### config.mk
export PLATFORM = asap7
export DESIGN_NAME = itgnet_frame_sched_flat
export DESIGN_NICKNAME = d
export VERILOG_FILES = /design/src/rtl/itgnet_frame_sched_if.sv /design/src/rtl/itgnet_frame_sched.sv /design/src/flat_wrapper.sv
export SDC_FILE = /design/constraint.sdc
export NUM_CORES = 1
export LEC_CHECK = 0
export BUFFER_PORTS_ARGS = -buffer_cell BUFx2_ASAP7_75t_R
export CAP_MARGIN = 25
export CORE_UTILIZATION = 45
export CORNER = BC
export CTS_CLUSTER_DIAMETER = 50
export DETAILED_ROUTE_END_ITERATION = 10
export GPL_TIMING_DRIVEN = 0
export HOLD_SLACK_MARGIN = 5.0
export PLACE_DENSITY_LB_ADDON = 0.3
export SYNTH_ARGS = -nofsm -noshare
export SYNTH_HDL_FRONTEND = slang
export SYNTH_SLANG_ARGS = --single-unit
### constraint.sdc
# times in ps, capacitances in fF
create_clock -name clock -period 500 [get_ports clock]
set_input_delay 75 -clock clock [delete_from_list [all_inputs] [get_ports clock]]
set_output_delay 75 -clock clock [all_outputs]
set_load 2 [all_outputs]
### src/rtl/itgnet_frame_sched_if.sv
// Source/network-side bundle of the itgnet frame scheduler.
// Source handshake: a beat transfers on a rising clock edge where src_valid and
// src_ready are both 1; src_ready never depends on src_valid.
interface itgnet_frame_sched_if #(
  parameter int V_BITW = 3,
  parameter int H_BITW = 3
);
  logic              src_valid;
  logic              src_ready;
  logic              net_in_enable;
  logic [V_BITW-1:0] net_in_vcnt;
  logic [H_BITW-1:0] net_in_hcnt;
  logic              net_pad;
  logic              net_out_enable;

  modport master (
    input  src_valid,
    input  net_out_enable,
    output src_ready,
    output net_in_enable,
    output net_in_vcnt,
    output net_in_hcnt,
    output net_pad
  );

  modport slave (
    output src_valid,
    output net_out_enable,
    input  src_ready,
    input  net_in_enable,
    input  net_in_vcnt,
    input  net_in_hcnt,
    input  net_pad
  );
endinterface

### src/rtl/itgnet_frame_sched.sv
// Frame sequencer for the itgnet CNN: streams one raster window, then pads until all outputs emerge.
// Optional stall performance counter enabled by defining ITGNET_SCHED_PERF_EN.
module itgnet_frame_sched #(
  parameter  int W_HEIGHT  = 8,
  parameter  int W_WIDTH   = 8,
  parameter  int DRAIN_MAX = 1024,
  localparam int V_BITW    = (W_HEIGHT > 1) ? $clog2(W_HEIGHT) : 1,
  localparam int H_BITW    = (W_WIDTH > 1) ? $clog2(W_WIDTH) : 1,
  localparam int N_PIX     = W_HEIGHT * W_WIDTH,
  localparam int C_BITW    = $clog2(N_PIX + 1),
  localparam int D_BITW    = $clog2(DRAIN_MAX + 1)
) (
  input  logic                clock,
  input  logic                n_rst,
  input  logic                start,
  input  logic                abort,
  output logic                busy,
  output logic                done,
  output logic                drain_err,
  output logic [C_BITW-1:0]   out_count,
  output logic [31:0]         stall_cycles,
  output logic [1:0]          state_dbg,
  itgnet_frame_sched_if.master bus
);

  typedef enum logic [1:0] {
    S_IDLE   = 2'd0,
    S_STREAM = 2'd1,
    S_FLUSH  = 2'd2,
    S_DONE   = 2'd3
  } state_t;

  state_t            state;
  logic [V_BITW-1:0] vcnt;
  logic [H_BITW-1:0] hcnt;
  logic [V_BITW-1:0] next_v;
  logic [H_BITW-1:0] next_h;
  logic [D_BITW-1:0] drain_cnt;
  logic              last_col;
  logic              last_row;
  logic              accept;
  logic              out_inc;
  logic              out_full;

  assign bus.src_ready = (state == S_STREAM);
  assign busy          = (state == S_STREAM) || (state == S_FLUSH);
  assign state_dbg     = state;
  assign accept        = bus.src_valid & bus.src_ready;
  assign last_col      = (hcnt == H_BITW'(W_WIDTH - 1));
  assign last_row      = (vcnt == V_BITW'(W_HEIGHT - 1));
  assign out_full      = (out_count == C_BITW'(N_PIX));
  assign out_inc       = bus.net_out_enable & busy & ~out_full;

  // Raster successor of the current position, shared by stream and pad beats.
  always_comb begin
    next_h = hcnt + 1'b1;
    next_v = vcnt;
    if (last_col) begin
      next_h = '0;
      next_v = last_row ? '0 : vcnt + 1'b1;
    end
  end

  always_ff @(posedge clock) begin
    if (!n_rst) begin
      state             <= S_IDLE;
      vcnt              <= '0;
      hcnt              <= '0;
      drain_cnt         <= '0;
      out_count         <= '0;
      drain_err         <= 1'b0;
      done              <= 1'b0;
      bus.net_in_enable <= 1'b0;
      bus.net_in_vcnt   <= '0;
      bus.net_in_hcnt   <= '0;
      bus.net_pad       <= 1'b0;
    end else if (abort) begin
      // Cancel keeps drain_err and out_count so software can inspect the partial frame.
      state             <= S_IDLE;
      vcnt              <= '0;
      hcnt              <= '0;
      drain_cnt         <= '0;
      done              <= 1'b0;
      bus.net_in_enable <= 1'b0;
      bus.net_in_vcnt   <= '0;
      bus.net_in_hcnt   <= '0;
      bus.net_pad       <= 1'b0;
    end else begin
      if (out_inc) out_count <= out_count + 1'b1;
      case (state)
        S_IDLE: begin
          done              <= 1'b0;
          bus.net_in_enable <= 1'b0;
          bus.net_pad       <= 1'b0;
          if (start) begin
            state     <= S_STREAM;
            vcnt      <= '0;
            hcnt      <= '0;
            drain_cnt <= '0;
            out_count <= '0;
            drain_err <= 1'b0;
          end
        end
        S_STREAM: begin
          bus.net_in_enable <= accept;
          bus.net_pad       <= 1'b0;
          if (accept) begin
            bus.net_in_vcnt <= vcnt;
            bus.net_in_hcnt <= hcnt;
            vcnt            <= next_v;
            hcnt            <= next_h;
            if (last_col && last_row) state <= S_FLUSH;
          end
        end
        S_FLUSH: begin
          // Completion is tested first so it wins over a simultaneous drain timeout.
          if (out_full || (drain_cnt == D_BITW'(DRAIN_MAX))) begin
            state             <= S_DONE;
            done              <= 1'b1;
            drain_err         <= ~out_full;
            bus.net_in_enable <= 1'b0;
            bus.net_pad       <= 1'b0;
          end else begin
            bus.net_in_enable <= 1'b1;
            bus.net_pad       <= 1'b1;
            bus.net_in_vcnt   <= vcnt;
            bus.net_in_hcnt   <= hcnt;
            vcnt              <= next_v;
            hcnt              <= next_h;
            drain_cnt         <= drain_cnt + 1'b1;
          end
        end
        S_DONE: begin
          state             <= S_IDLE;
          done              <= 1'b0;
          bus.net_in_enable <= 1'b0;
          bus.net_pad       <= 1'b0;
        end
        default: state <= S_IDLE;
      endcase
    end
  end

`ifdef ITGNET_SCHED_PERF_EN
  always_ff @(posedge clock) begin
    if (!n_rst) begin
      stall_cycles <= '0;
    end else if ((state == S_IDLE) && start && !abort) begin
      stall_cycles <= '0;
    end else if ((state == S_STREAM) && !bus.src_valid && (stall_cycles != 32'hFFFF_FFFF)) begin
      stall_cycles <= stall_cycles + 32'd1;
    end
  end
`else
  assign stall_cycles = '0;
`endif

endmodule
### src/flat_wrapper.sv
// flat-port wrapper written by rule: the top's interface ports become plain ports
module itgnet_frame_sched_flat 
#(
  parameter  int W_HEIGHT  = 8,
  parameter  int W_WIDTH   = 8,
  parameter  int DRAIN_MAX = 1024,
  localparam int V_BITW    = (W_HEIGHT > 1) ? $clog2(W_HEIGHT) : 1,
  localparam int H_BITW    = (W_WIDTH > 1) ? $clog2(W_WIDTH) : 1,
  localparam int N_PIX     = W_HEIGHT * W_WIDTH,
  localparam int C_BITW    = $clog2(N_PIX + 1),
  localparam int D_BITW    = $clog2(DRAIN_MAX + 1)
)
  (clock, n_rst, start, abort, busy, done, drain_err, out_count, stall_cycles, state_dbg, bus_src_valid, bus_net_out_enable, bus_src_ready, bus_net_in_enable, bus_net_in_vcnt, bus_net_in_hcnt, bus_net_pad);
  itgnet_frame_sched_if bus_i ();
  input  logic clock;
  input  logic n_rst;
  input  logic start;
  input  logic abort;
  output logic busy;
  output logic done;
  output logic drain_err;
  output logic [C_BITW-1:0] out_count;
  output logic [31:0] stall_cycles;
  output logic [1:0] state_dbg;
  input wire logic [$bits(bus_i.src_valid)-1:0] bus_src_valid;
  input wire logic [$bits(bus_i.net_out_enable)-1:0] bus_net_out_enable;
  output wire logic [$bits(bus_i.src_ready)-1:0] bus_src_ready;
  output wire logic [$bits(bus_i.net_in_enable)-1:0] bus_net_in_enable;
  output wire logic [$bits(bus_i.net_in_vcnt)-1:0] bus_net_in_vcnt;
  output wire logic [$bits(bus_i.net_in_hcnt)-1:0] bus_net_in_hcnt;
  output wire logic [$bits(bus_i.net_pad)-1:0] bus_net_pad;
  assign bus_i.src_valid = bus_src_valid;
  assign bus_i.net_out_enable = bus_net_out_enable;
  assign bus_src_ready = bus_i.src_ready;
  assign bus_net_in_enable = bus_i.net_in_enable;
  assign bus_net_in_vcnt = bus_i.net_in_vcnt;
  assign bus_net_in_hcnt = bus_i.net_in_hcnt;
  assign bus_net_pad = bus_i.net_pad;
  itgnet_frame_sched #(.W_HEIGHT(W_HEIGHT), .W_WIDTH(W_WIDTH), .DRAIN_MAX(DRAIN_MAX)) u_core (.clock(clock), .n_rst(n_rst), .start(start), .abort(abort), .busy(busy), .done(done), .drain_err(drain_err), .out_count(out_count), .stall_cycles(stall_cycles), .state_dbg(state_dbg), .bus(bus_i));
endmodule
==> metrics.json, run 1 <==
{
  "synth_seq_area_share_pct": 35.7,
  "antenna_cells": 0,
  "worstSetupStartpoint": "u_core.state_dbg[1]$_SDFFE_PP0P_",
  "cts_root_buf": "BUFx2_ASAP7_75t_R",
  "num_vias": 2115,
  "initial_utilization_pct": 46.6,
  "insertion_delay_of_the_later_clocked_pin_in_the_worst_skew_pair_ps": 38,
  "min_period_over_period_pct": 45.2,
  "timing.fmax_ghz": 4.42,
  "die_area_um2": 102,
  "ys_top_cells_by_area": "DFFHQNx1_ASAP7_75t_R, BUFx2_ASAP7_75t_R, OA211x2_ASAP7_75t_R, OAI21x1_ASAP7_75t_R, AND3x1_ASAP7_75t_R",
  "synthesized_area_per_cell_um2": 0.123,
  "rsz0062_at_grt": "false",
  "dp_cells": 354,
  "area_after_detailed_placement_um2": 34.3,
  "power.ir.vdd_worst_uv": 1350,
  "crit_path_max_fanout": 9,
  "p_per_area_nw_per_um2": 5540,
  "holdBufCountCts": 0,
  "clock_sink_count": 36,
  "timing.max_slew.rel_slack_pct": 81.4,
  "p_comb_share_pct": 13.2,
  "routabilityCongestion": 0.528,
  "hold-path-endpoint": "u_core.hcnt[2]$_SDFFE_PP0P_",
  "setup_violations": 0,
  "power.internal_mw": 0.144,
  "m4RoutedLength_um": 48,
  "worstPathArrival_ps": 151,
  "coreArea_um2": 63.0,
  "worst-endpoint-required_ps": 425,
  "worst_r2r_path_depth": 6,
  "switching_power_mw": 0.0501,
  "critical_path.reg2reg.endpoint": "u_core.drain_cnt[5]$_SDFFE_PP0P_",
  "netlist-cell-type-count": 33,
  "fin_setup_tns_ps": 0,
  "die_width_um": 10.1,
  "layout.filler_cells": 340,
  "worstSetupEndpointType": "output pin",
  "min_path_type": "reg -> reg",
  "worst_slew_pin_tran_ps": 59.5,
  "hold_path.startpoint": "u_core.hcnt[2]$_SDFFE_PP0P_",
  "areaGrowthSynthToFinish_pct": 19.0,
  "post-route-min-period_ps": 226,
  "std_cell_rows": 29,
  "synth_flop_cell": "DFFHQNx1_ASAP7_75t_R",
  "netlist.top_cell.by_area": "DFFHQNx1_ASAP7_75t_R",
  "post_drt_wl_per_cell_um": 1.43,
  "antenna_violating_nets_post_route": 0,
  "synth-seq-cells": 36,
  "timing.setup.critical_path_class": "reg -> out",
  "cp-start-kind": "flop",
  "whs_path_depth": 1,
  "synth_xor_xnor_area_share_pct": 2.23,
  "area_fraction_in_compound_gates_after_synthesis_pct": 21.6,
  "post-synth-top-area-fraction_pct": 35.7,
  "globalRouteTotalUtil_pct": 6.63,
  "hold_violations": 0,
  "cts_h_tree_depth": 2,
  "instances_no_fill": 362,
  "die_h_um": 10.1,
  "tritoncts": "built",
  "layout_cell_share_with_drive_strength_beyond_1_pct": 42.1,
  "final.hold.worst_slack_ps": 43.8,
  "m3_wirelength_um": 237,
  "total_leakage_power_nw": 22.1,
  "async_reset_ff_share_pct": 0,
  "main_combinational_cell_family_by_area_after_synthesis": "simple AND/OR/NAND/NOR gates",
  "cts_setup_buffers": 0,
  "wl_m2_um": 205,
  "cap_violations": 0,
  "placement.io_buffers": 26,
  "synth_fa_ha_area_share_pct": 0,
  "drt_wl_total_um": 519,
  "grt_max_degree": 11,
  "grt_first_pass_wirelength_um": 864,
  "layout.nets": 309,
  "netlist_area_um2": 29.4,
  "io_pins": 59,
  "first_global_vias": 2026,
  "syn_inst": 239,
  "clock_tree.buffer_depth": 2,
  "dp_worst_setup_slack_ps": 283,
  "reg2reg_from": "u_core.out_count[2]$_SDFFE_PN0N_",
  "synth-warning-count": 1,
  "fin_clk_skew_ps": 3.21,
  "drt-pass1-iter-count": 3,
  "tritoncts.num_buffers": 5,
  "drv_slew": 0,
  "p_sw_share_pct": 25.9,
  "grt_remaining_overflow": 0,
  "cts.clk_slew.worst_paths_ps": 24,
  "status": "finished, final reports clean",
  "post_synth_and_or_nand_nor_area_fraction_pct": 25.4,
  "cts_resized": 0,
  "power.clock.fraction_pct": 30.4,
  "route.detailed.vias_per_inst": 5.84,
  "layout.cell_area.non_filler_um2": 34.9,
  "drt-initial-drc-count": 34,
  "setup_slack_ps": 274,
  "rrSetupSlack_ps": 295,
  "seq_power_share_pct": 56.4,
  "dp_hpwl_um": 401,
  "detail_route.drc_violations": 0
}
==> final cells by class <==
type                            count  area (um2)  share of cell area (%)
Tap cell                           58        1.69                    4.84
Inverter                           31        1.41                    4.05
Clock buffer                        8       0.627                    1.79
Multi-Input combinational cell    133        14.5                    41.4
Sequential cell                    36        10.5                    30.1
Tie cell                           32        1.40                    4.01
Buffer                             38        2.95                    8.43
Timing Repair Buffer               26        1.90                    5.43
==> worst max path at each step <==
stage,endpoint,slack (ps),cells after the start
2_1_floorplan,u_core.drain_cnt[7]$_SDFFE_PP0P_,300,6
3_3_place_gp,u_core.out_count[5]$_SDFFE_PN0N_,283,6
3_5_place_dp,u_core.out_count[5]$_SDFFE_PN0N_,283,6
4_1_cts,busy,273,3
5_1_grt,busy,267,3
6_report,busy,274,3
==> metrics by stage <==
stage               power, mW  util (%)
floorplan               0.135         -
global placement        0.139      54.5
finish                  0.194      55.5
detailed placement      0.139      54.5
CTS                     0.194      55.5
global route            0.200      55.5
==> power groups by stage <==
stage          clock (mW)  sequential, mW  combinational (mW)
5_1_grt            0.0635           0.109              0.0271
4_1_cts            0.0596           0.109              0.0253
3_3_place_gp            0           0.114              0.0252
3_5_place_dp            0           0.114              0.0253
6_report           0.0589           0.109              0.0256
2_1_floorplan           0           0.114              0.0214
==> critical path, stage by stage, from the launching register on <==
cell                  delay (ps)
DFFHQNx1_ASAP7_75t_R          42
BUFx6f_ASAP7_75t_R            18
XOR2x2_ASAP7_75t_R            33
BUFx2_ASAP7_75t_R             19
==> flip-flops by register name (all words and copies together), names as in the netlist, 2 cells and up <==
| signal | flops |
|---|---|
| u_core.bus.net_in_hcnt | 3 |
| u_core.state_dbg | 2 |
| u_core.drain_cnt | 11 |
| u_core.out_count | 7 |
| u_core.hcnt | 3 |
| u_core.bus.net_in_vcnt | 3 |
| u_core.vcnt | 3 |
==> synthesized netlist by cell type (3+ instances only) <==
cell type / number
DFFHQNx1_ASAP7_75t_R: 36
BUFx2_ASAP7_75t_R: 34
INVx1_ASAP7_75t_R: 28
AND3x1_ASAP7_75t_R: 18
OA211x2_ASAP7_75t_R: 18
OAI21x1_ASAP7_75t_R: 15
OR3x1_ASAP7_75t_R: 14
OR2x2_ASAP7_75t_R: 12
AND2x2_ASAP7_75t_R: 9
AO21x1_ASAP7_75t_R: 7
NAND2x1_ASAP7_75t_R: 7
OA21x2_ASAP7_75t_R: 4
AO32x1_ASAP7_75t_R: 3
AOI21x1_ASAP7_75t_R: 3
==> cell usage in the layout, fill, tap and decap left out, types with 3 or more instances in the layout <==
cell | netlist | routed
OR2x2_ASAP7_75t_R | 12 | 12
OA211x2_ASAP7_75t_R | 18 | 18
NAND2x1_ASAP7_75t_R | 7 | 7
AND3x1_ASAP7_75t_R | 18 | 18
AND2x2_ASAP7_75t_R | 9 | 9
TIELOx1_ASAP7_75t_R | 1 | 32
BUFx2_ASAP7_75t_R | 34 | 67
OR3x1_ASAP7_75t_R | 14 | 14
AO32x1_ASAP7_75t_R | 3 | 3
OAI21x1_ASAP7_75t_R | 15 | 15
AOI21x1_ASAP7_75t_R | 3 | 3
INVx1_ASAP7_75t_R | 28 | 28
OA21x2_ASAP7_75t_R | 4 | 4
DFFHQNx1_ASAP7_75t_R | 36 | 36
AO21x1_ASAP7_75t_R | 7 | 7
==> per-layer routing <==
| metal | up-vias | global-route usage (%) | part of all wire [%] |
|---|---|---|---|
| M5 | 0 | 2.92 | 5.4 |
| M4 | 40 | 3.16 | 9.2 |
| M6 | 0 | 0 | 0 |
| M2 | 1087 | 14.0 | 39 |
| M7 | - | 0 | 0 |
| M3 | 108 | 12.5 | 46 |
| M1 | 880 | - | - |
==> cells by family after synthesis <==
family,count (synthesis)
and+or+nand+nor,75
buffers and inverters,69
AOI/OAI and AO/OA,54
DFF,36
xor gates and xnor gates,4
other,1
(Power assumes the default switching activity.)
==> run 2: changes to the inputs <==
Clock period 500 ps to 190 ps, I/O delays scaled along.
==> metrics.json, run 2 (same netlist as run 1, synthesis figures left out) <==
{
  "drt-initial-drc-count": {"value": 42, "change": "+24%"},
  "grtUsagem4": {"value": 3.41, "unit": "%", "change": "+0.24 points"},
  "largest_register_ff_count": {"value": 11, "change": "unchanged"},
  "post-route-min-period_ps": 186,
  "grt_first_pass_wirelength": {"value": 864, "unit": "um", "change": "unchanged"},
  "detail_route.drc_violations": {"value": 0, "change": "unchanged"},
  "sequential_cell_area": {"value": 10.5, "unit": "um2", "change": "+0.14%"},
  "area_after_detailed_placement": {"value": 34.3, "unit": "um2", "change": "unchanged"},
  "area_occupied_by_multi_input_gates": {"value": 14.8, "unit": "um2", "change": "+2.2%"},
  "slowest_cell_on_crit_path": "DFFHQNx1_ASAP7_75t_R",
  "drt-pass1-iter-count": {"value": 3, "change": "unchanged"},
  "antenna_cells": {"value": 0, "change": "unchanged"},
  "registers_with_the_most_flip_flops": "u_core.drain_cnt: 11 flops, u_core.out_count: 7 flops",
  "clock_sink_count": {"value": 36, "change": "unchanged"},
  "initial_utilization": {"value": 46.6, "unit": "%", "change": "unchanged"},
  "power.ir.vdd_worst": {"value": 4060, "unit": "uV", "change": "+200%"},
  "coreArea": {"value": 63.0, "unit": "um2", "change": "unchanged"},
  "die_h": {"value": 10.1, "unit": "um", "change": "unchanged"},
  "hold_path.startpoint": "n_rst",
  "m4RoutedLength": {"value": 58, "unit": "um", "change": "+21%"},
  "worst_path_dominant_cell_family": "compound AO/OA/AOI/OAI gates",
  "fin_setup_tns": {"value": 0, "unit": "ps", "change": "unchanged"},
  "cts_h_tree_depth": {"value": 2, "change": "unchanged"},
  "first_global_vias": {"value": 2072, "change": "+2.3%"},
  "cap_violations": {"value": 0, "change": "unchanged"},
  "cp_slowest_stage_delay": {"value": 44, "unit": "ps", "change": "+3 ps"},
  "use_m3": {"value": 12.3, "unit": "%", "change": "-0.19 points"},
  "grt_use_m2": {"value": 13.7, "unit": "%", "change": "-0.28 points"},
  "std_cell_rows": {"value": 29, "change": "unchanged"},
  "layout.nets": {"value": 332, "change": "+7.4%"},
  "status": "finished, final reports clean",
  "p_per_area": {"value": 13700, "unit": "nW/um2", "change": "+150%"},
  "min_period_over_period_pct": 97.8,
  "timing.max_slew.rel_slack": {"value": 85.2, "unit": "%", "change": "+3.8 points"},
  "globalRouteTotalUtil": {"value": 6.55, "unit": "%", "change": "-0.081 points"},
  "die_width": {"value": 10.1, "unit": "um", "change": "unchanged"},
  "layout.filler_cells": {"value": 398, "change": "+17%"},
  "worstSetupEndpointType": "flop",
  "instances_no_fill": {"value": 385, "change": "+6.4%"},
  "total_leakage_power": {"value": 25.6, "unit": "nW", "change": "+16%"},
  "die_area": {"value": 102, "unit": "um2", "change": "unchanged"},
  "grt_max_degree": {"value": 11, "change": "unchanged"},
  "setup_violations": {"value": 0, "change": "unchanged"},
  "m3_wirelength": {"value": 245, "unit": "um", "change": "+3.4%"},
  "worst_slew_pin_tran": {"value": 47.3, "unit": "ps", "change": "-12.2 ps"},
  "dp_hpwl": {"value": 399, "unit": "um", "change": "-0.50%"},
  "worstPathArrival": {"value": 216, "unit": "ps", "change": "+65 ps"},
  "wl_m2": {"value": 209, "unit": "um", "change": "+2.0%"},
  "min_path_type": "in -> reg",
  "antenna_violating_nets_post_route": {"value": 0, "change": "unchanged"},
  "worst-endpoint-required": {"value": 220, "unit": "ps", "change": "-205 ps"},
  "route.detailed.vias_per_inst": {"value": 5.72, "change": "-2.1%"},
  "grt_remaining_overflow": {"value": 0, "change": "unchanged"},
  "clock_tree.buffer_depth": {"value": 2, "change": "unchanged"},
  "placement.io_buffers": {"value": 26, "change": "unchanged"},
  "io_pins": {"value": 59, "change": "unchanged"},
  "grt.busiest_layer": "M2",
  "timing.fmax_ghz": 5.38,
  "tritoncts.num_buffers": {"value": 5, "change": "unchanged"},
  "hold_violations": {"value": 0, "change": "unchanged"},
  "layout.cell_area.non_filler": {"value": 37.3, "unit": "um2", "change": "+6.7%"},
  "post_drt_wl_per_cell": {"value": 1.41, "unit": "um", "change": "-1.8%"},
  "final_common_cell": "BUFx2_ASAP7_75t_R",
  "drt_wl_total": {"value": 542, "unit": "um", "change": "+4.4%"},
  "rrSetupSlack": {"value": 4, "unit": "ps", "change": "-291 ps"},
  "insertion_delay_of_the_later_clocked_pin_in_the_worst_skew_pair": {"value": 38, "unit": "ps", "change": "about the same"},
  "worstSetupStartpoint": "u_core.state_dbg[0]$_SDFFE_PP0P_",
  "cp-start-kind": "flop",
  "cp_num_buf_inv": {"value": 3, "change": "+1"},
  "timing.setup.critical_path_class": "reg -> reg",
  "fin_clk_skew": {"value": 2.96, "unit": "ps", "change": "-0.254 ps"},
  "routabilityCongestion": {"value": 0.534, "change": "+1.2%"},
  "reg2reg_from": "u_core.state_dbg[0]$_SDFFE_PP0P_",
  "tritoncts": "built",
  "areaGrowthSynthToFinish_pct": 26.9,
  "drv_slew": {"value": 0, "change": "unchanged"},
  "dp_cells": {"value": 354, "change": "unchanged"},
  "layout_common_cells": "BUFx2_ASAP7_75t_R, DFFHQNx1_ASAP7_75t_R, TIELOx1_ASAP7_75t_R",
  "crit_path_max_fanout": {"value": 10, "change": "+1"},
  "worstPathCellList": "BUFx4f, INVx2, OR4x1, OA21x2, BUFx6f, OAI21x1, OA211x2",
  "final.hold.worst_slack": {"value": 17.0, "unit": "ps", "change": "-26.7 ps"},
  "cts.clk_slew.worst_paths": {"value": 23, "unit": "ps", "change": "about the same"},
  "layout_cell_share_with_drive_strength_beyond_1": {"value": 47.1, "unit": "%", "change": "+5.0 points"},
  "register_name_with_the_most_flops": "u_core.drain_cnt",
  "cts_root_buf": "BUFx2_ASAP7_75t_R",
  "num_vias": {"value": 2203, "change": "+4.2%"},
  "rsz0062_at_grt": "false"
}
[run 2: cell type report]
class,count,area share [%]
plain buffers,38,7.98
inverters,31,3.79
clock buffers,8,1.68
repair buffers,48,10.4
multi-input cells,134,39.7
flip-flops and latches,36,28.2
tie cells,32,3.76
well taps,58,4.54
[run 2: worst paths after layout]
check                                                         to  cells after the start
worst max-delay path            u_core.drain_cnt[6]$_SDFFE_PP0P_                      7
worst min-delay path               u_core.drain_err$_SDFFE_PN0P_                      3
worst max register to register  u_core.drain_cnt[6]$_SDFFE_PP0P_                      7
worst min register to register       u_core.hcnt[2]$_SDFFE_PP0P_                      1
[run 2: where the power goes]
part | internal, mW | switching, mW | leakage [nW]
Sequential | 0.286 | 0.00123 | 5.98
Clock | 0.0614 | 0.0934 | 0.391
Combinational | 0.0317 | 0.0380 | 19.2
Total | 0.379 | 0.133 | 25.6
[run 2: metrics by stage]
step	worst slack (ps)	total power [mW]	util [%]
final	4.13	0.512	59.2
after global routing	1.02	0.527	59.2
after CTS	0.157	0.510	56.8
after detailed placement	-13.1	0.365	54.5
after global placement	-12.3	0.365	54.5
after floorplan	-3.49	0.355	-
[run 2: per-layer routing]
layer  part of all wire [%]  vias up
M1                        -      927
M2                       39     1107
M3                       45      129
M4                       11       40
M5                      5.2        0
M6                        0        0
M7                        0        -
[run 2: tightest hold or removal path: stages]
cell	delay, ps
BUFx2_ASAP7_75t_R	10
BUFx2_ASAP7_75t_R	16
AND3x1_ASAP7_75t_R	13
[run 2: what timing repair did]
action                                 4_1_cts  5_1_grt
pin swaps                                    1        4
setup endpoints to repair                   19       19
hold buffers                                 1        0
endpoints found under the hold margin        1        0
setup buffers                                9       12
resized for setup                            1        4
cloned                                       0        1
==> run 3: changes to the inputs <==
Settings changed: CTS_CLUSTER_SIZE from default to 12.
Clock period 190 ps to 200 ps, I/O delays scaled along.
==> metrics.json, run 3 (same netlist as run 1, synthesis figures left out) <==
{
  "status": "finished, final reports clean",
  "die_area": {"value": 102, "unit": "um2", "change": "unchanged"},
  "power.clock.fraction": {"value": 30.4, "unit": "%", "change": "about the same"},
  "drt_wl_total": {"value": 525, "unit": "um", "change": "-3.1%"},
  "p_comb_share": {"value": 13.2, "unit": "%", "change": "-0.4 points"},
  "reg2reg_from": "u_core.out_count[4]$_SDFFE_PN0N_",
  "worstSetupEndpointType": "flop",
  "grt_first_pass_wirelength": {"value": 869, "unit": "um", "change": "+0.58%"},
  "min_period_over_period": {"value": 98.1, "unit": "%", "change": "+0.30 points"},
  "layout_common_cells": "BUFx2_ASAP7_75t_R, DFFHQNx1_ASAP7_75t_R, TIELOx1_ASAP7_75t_R",
  "layout_cell_share_with_drive_strength_beyond_1": {"value": 43.4, "unit": "%", "change": "-3.7 points"},
  "drv_slew": {"value": 0, "change": "unchanged"},
  "clock_sink_count": {"value": 36, "change": "unchanged"},
  "first_global_vias": {"value": 2039, "change": "-1.6%"},
  "sequential_cell_area": {"value": 10.5, "unit": "um2", "change": "unchanged"},
  "power.internal": {"value": 0.359, "unit": "mW", "change": "-5.4%"},
  "cts_h_tree_depth": {"value": 2, "change": "unchanged"},
  "p_per_area": {"value": 13700, "unit": "nW/um2", "change": "-0.37%"},
  "die_width": {"value": 10.1, "unit": "um", "change": "unchanged"},
  "worstPathArrival": {"value": 234, "unit": "ps", "change": "+18 ps"},
  "tritoncts.num_buffers": {"value": 5, "change": "unchanged"},
  "registers_with_the_most_flip_flops": "u_core.drain_cnt: 11 flops, u_core.out_count: 7 flops",
  "cp-start-kind": "flop",
  "areaGrowthSynthToFinish_pct": 20.5,
  "tritoncts": "built",
  "final_util": {"value": 56.2, "unit": "%", "change": "-3.0 points"},
  "dp_hpwl": {"value": 401, "unit": "um", "change": "+0.50%"},
  "dp_cells": {"value": 354, "change": "unchanged"},
  "route.detailed.vias_per_inst": {"value": 5.85, "change": "+2.3%"},
  "holdBufCountCts": {"value": 0, "change": "-1"},
  "timing.setup.critical_path_class": "reg -> reg",
  "worstSetupStartpoint": "u_core.out_count[4]$_SDFFE_PN0N_",
  "post-route-min-period": {"value": 196, "unit": "ps", "change": "+10.4 ps"},
  "drt-pass1-iter-count": {"value": 2, "change": "-1"},
  "setup_violations": {"value": 0, "change": "unchanged"},
  "grt_remaining_overflow": {"value": 0, "change": "unchanged"},
  "grt_use_m2": {"value": 14.0, "unit": "%", "change": "+0.32 points"},
  "clock_tree.buffer_depth": {"value": 2, "change": "unchanged"},
  "detail_route.drc_violations": {"value": 0, "change": "unchanged"},
  "seq_power_share": {"value": 56.3, "unit": "%", "change": "+0.2 points"},
  "placement.io_buffers": {"value": 26, "change": "unchanged"},
  "layout.nets": {"value": 314, "change": "-5.4%"},
  "cts_root_buf": "BUFx2_ASAP7_75t_R",
  "grt.busiest_layer": "M2",
  "cap_violations": {"value": 0, "change": "unchanged"},
  "min_path_type": "in -> reg",
  "std_cell_rows": {"value": 29, "change": "unchanged"},
  "timing.max_slew.rel_slack": {"value": 81.5, "unit": "%", "change": "-3.8 points"},
  "die_h": {"value": 10.1, "unit": "um", "change": "unchanged"},
  "worst_slew_pin_tran": {"value": 59.3, "unit": "ps", "change": "+12.1 ps"},
  "drt-initial-drc-count": {"value": 34, "change": "-19%"},
  "switching_power": {"value": 0.125, "unit": "mW", "change": "-5.5%"},
  "crit_path_max_fanout": {"value": 10, "change": "unchanged"},
  "largest_register_ff_count": {"value": 11, "change": "unchanged"},
  "instances_no_fill": {"value": 367, "change": "-4.7%"},
  "grt_max_degree": {"value": 11, "change": "unchanged"},
  "antenna_cells": {"value": 0, "change": "unchanged"},
  "hold_violations": {"value": 0, "change": "unchanged"},
  "layout.filler_cells": {"value": 340, "change": "-15%"},
  "total_leakage_power": {"value": 22.9, "unit": "nW", "change": "-11%"},
  "antenna_violating_nets_post_route": {"value": 0, "change": "unchanged"},
  "hold_path.startpoint": "n_rst",
  "timing.fmax": {"value": 5.10, "unit": "GHz", "change": "-5.3%"},
  "io_pins": {"value": 59, "change": "unchanged"},
  "power.ir.vdd_worst": {"value": 3370, "unit": "uV", "change": "-17%"},
  "insertion_delay_of_the_later_clocked_pin_in_the_worst_skew_pair": {"value": 38, "unit": "ps", "change": "about the same"},
  "final_common_cell": "BUFx2_ASAP7_75t_R",
  "routabilityCongestion": {"value": 0.528, "change": "-1.1%"},
  "num_vias": {"value": 2148, "change": "-2.5%"},
  "cts.clk_slew.worst_paths": {"value": 23, "unit": "ps", "change": "about the same"},
  "grtUsagem4": {"value": 3.16, "unit": "%", "change": "-0.24 points"},
  "initial_utilization": {"value": 46.6, "unit": "%", "change": "unchanged"},
  "fin_clk_skew": {"value": 3.32, "unit": "ps", "change": "+0.357 ps"},
  "area_occupied_by_multi_input_gates": {"value": 14.5, "unit": "um2", "change": "-2.2%"},
  "post_drt_wl_per_cell": {"value": 1.43, "unit": "um", "change": "+1.6%"},
  "p_sw_share": {"value": 25.9, "unit": "%", "change": "-0.026 points"},
  "register_name_with_the_most_flops": "u_core.drain_cnt",
  "coreArea": {"value": 63.0, "unit": "um2", "change": "unchanged"},
  "globalRouteTotalUtil": {"value": 6.67, "unit": "%", "change": "+0.12 points"},
  "use_m3": {"value": 12.6, "unit": "%", "change": "+0.34 points"},
  "worst-endpoint-required": {"value": 238, "unit": "ps", "change": "+17 ps"}
}
## run 3: area by class of cell
type	instances	area share, %
multi-input cells	133	40.9
well taps	58	4.78
inverters	31	4.00
flip-flops and latches	36	29.7
repair buffers	31	6.59
plain buffers	38	8.32
tie cells	32	3.96
clock buffers	8	1.77
## run 3: per-stage QoR
stage                     hold WS (ps)  cell area (um2)  TNS (ps)  total power, mW  setup slack (ps)
final                             8.44             35.4         0            0.484              3.75
after global routing              5.98             35.4     -3.32            0.499             -1.44
after CTS                         6.13             35.1         0            0.485             0.223
after detailed placement          43.2             34.3     -34.7            0.347             -9.30
after global placement            42.5             34.3     -33.2            0.347             -8.85
after floorplan                   29.5             30.7         0            0.337             0.465
## run 3: path summary, 6_finish.rpt
kind / slack (ps) / to / cells after the start
min reg2reg: 44 / u_core.hcnt[2]$_SDFFE_PP0P_ / 1
min: 8 / u_core.drain_err$_SDFFE_PN0P_ / 2
max reg2reg: 4 / u_core.drain_cnt[5]$_SDFFE_PP0P_ / 6
max: 4 / u_core.drain_cnt[5]$_SDFFE_PP0P_ / 6
## run 3: what timing repair did
action / 4_1_cts / 5_1_grt
setup endpoints to repair: 4 / 11
cloned: 0 / 0
pin swaps: 0 / 1
setup buffers: 2 / 3
gates resized for setup: 0 / 1
## run 3: routing by layer
layer | wire, um | up-vias
M4 | 50 | 39
M7 | 0 | -
M1 | - | 888
M6 | 0 | 0
M5 | 28 | 0
M2 | 209 | 1106
M3 | 237 | 115
## run 3: worst max-delay path, cell delays in order (launching register included)
cell,delay [ps]
DFFHQNx1_ASAP7_75t_R,47
AND3x1_ASAP7_75t_R,21
AND5x2_ASAP7_75t_R,43
OA21x2_ASAP7_75t_R,29
BUFx6f_ASAP7_75t_R,18
OAI21x1_ASAP7_75t_R,7
OA211x2_ASAP7_75t_R,26
## run 3: power groups by stage
stage	Combinational, mW	Sequential [mW]	Clock, mW
global route	0.0678	0.273	0.159
detailed placement	0.0631	0.284	0
global placement	0.0630	0.284	0
CTS	0.0632	0.273	0.149
finish	0.0640	0.273	0.147
floorplan	0.0534	0.284	0
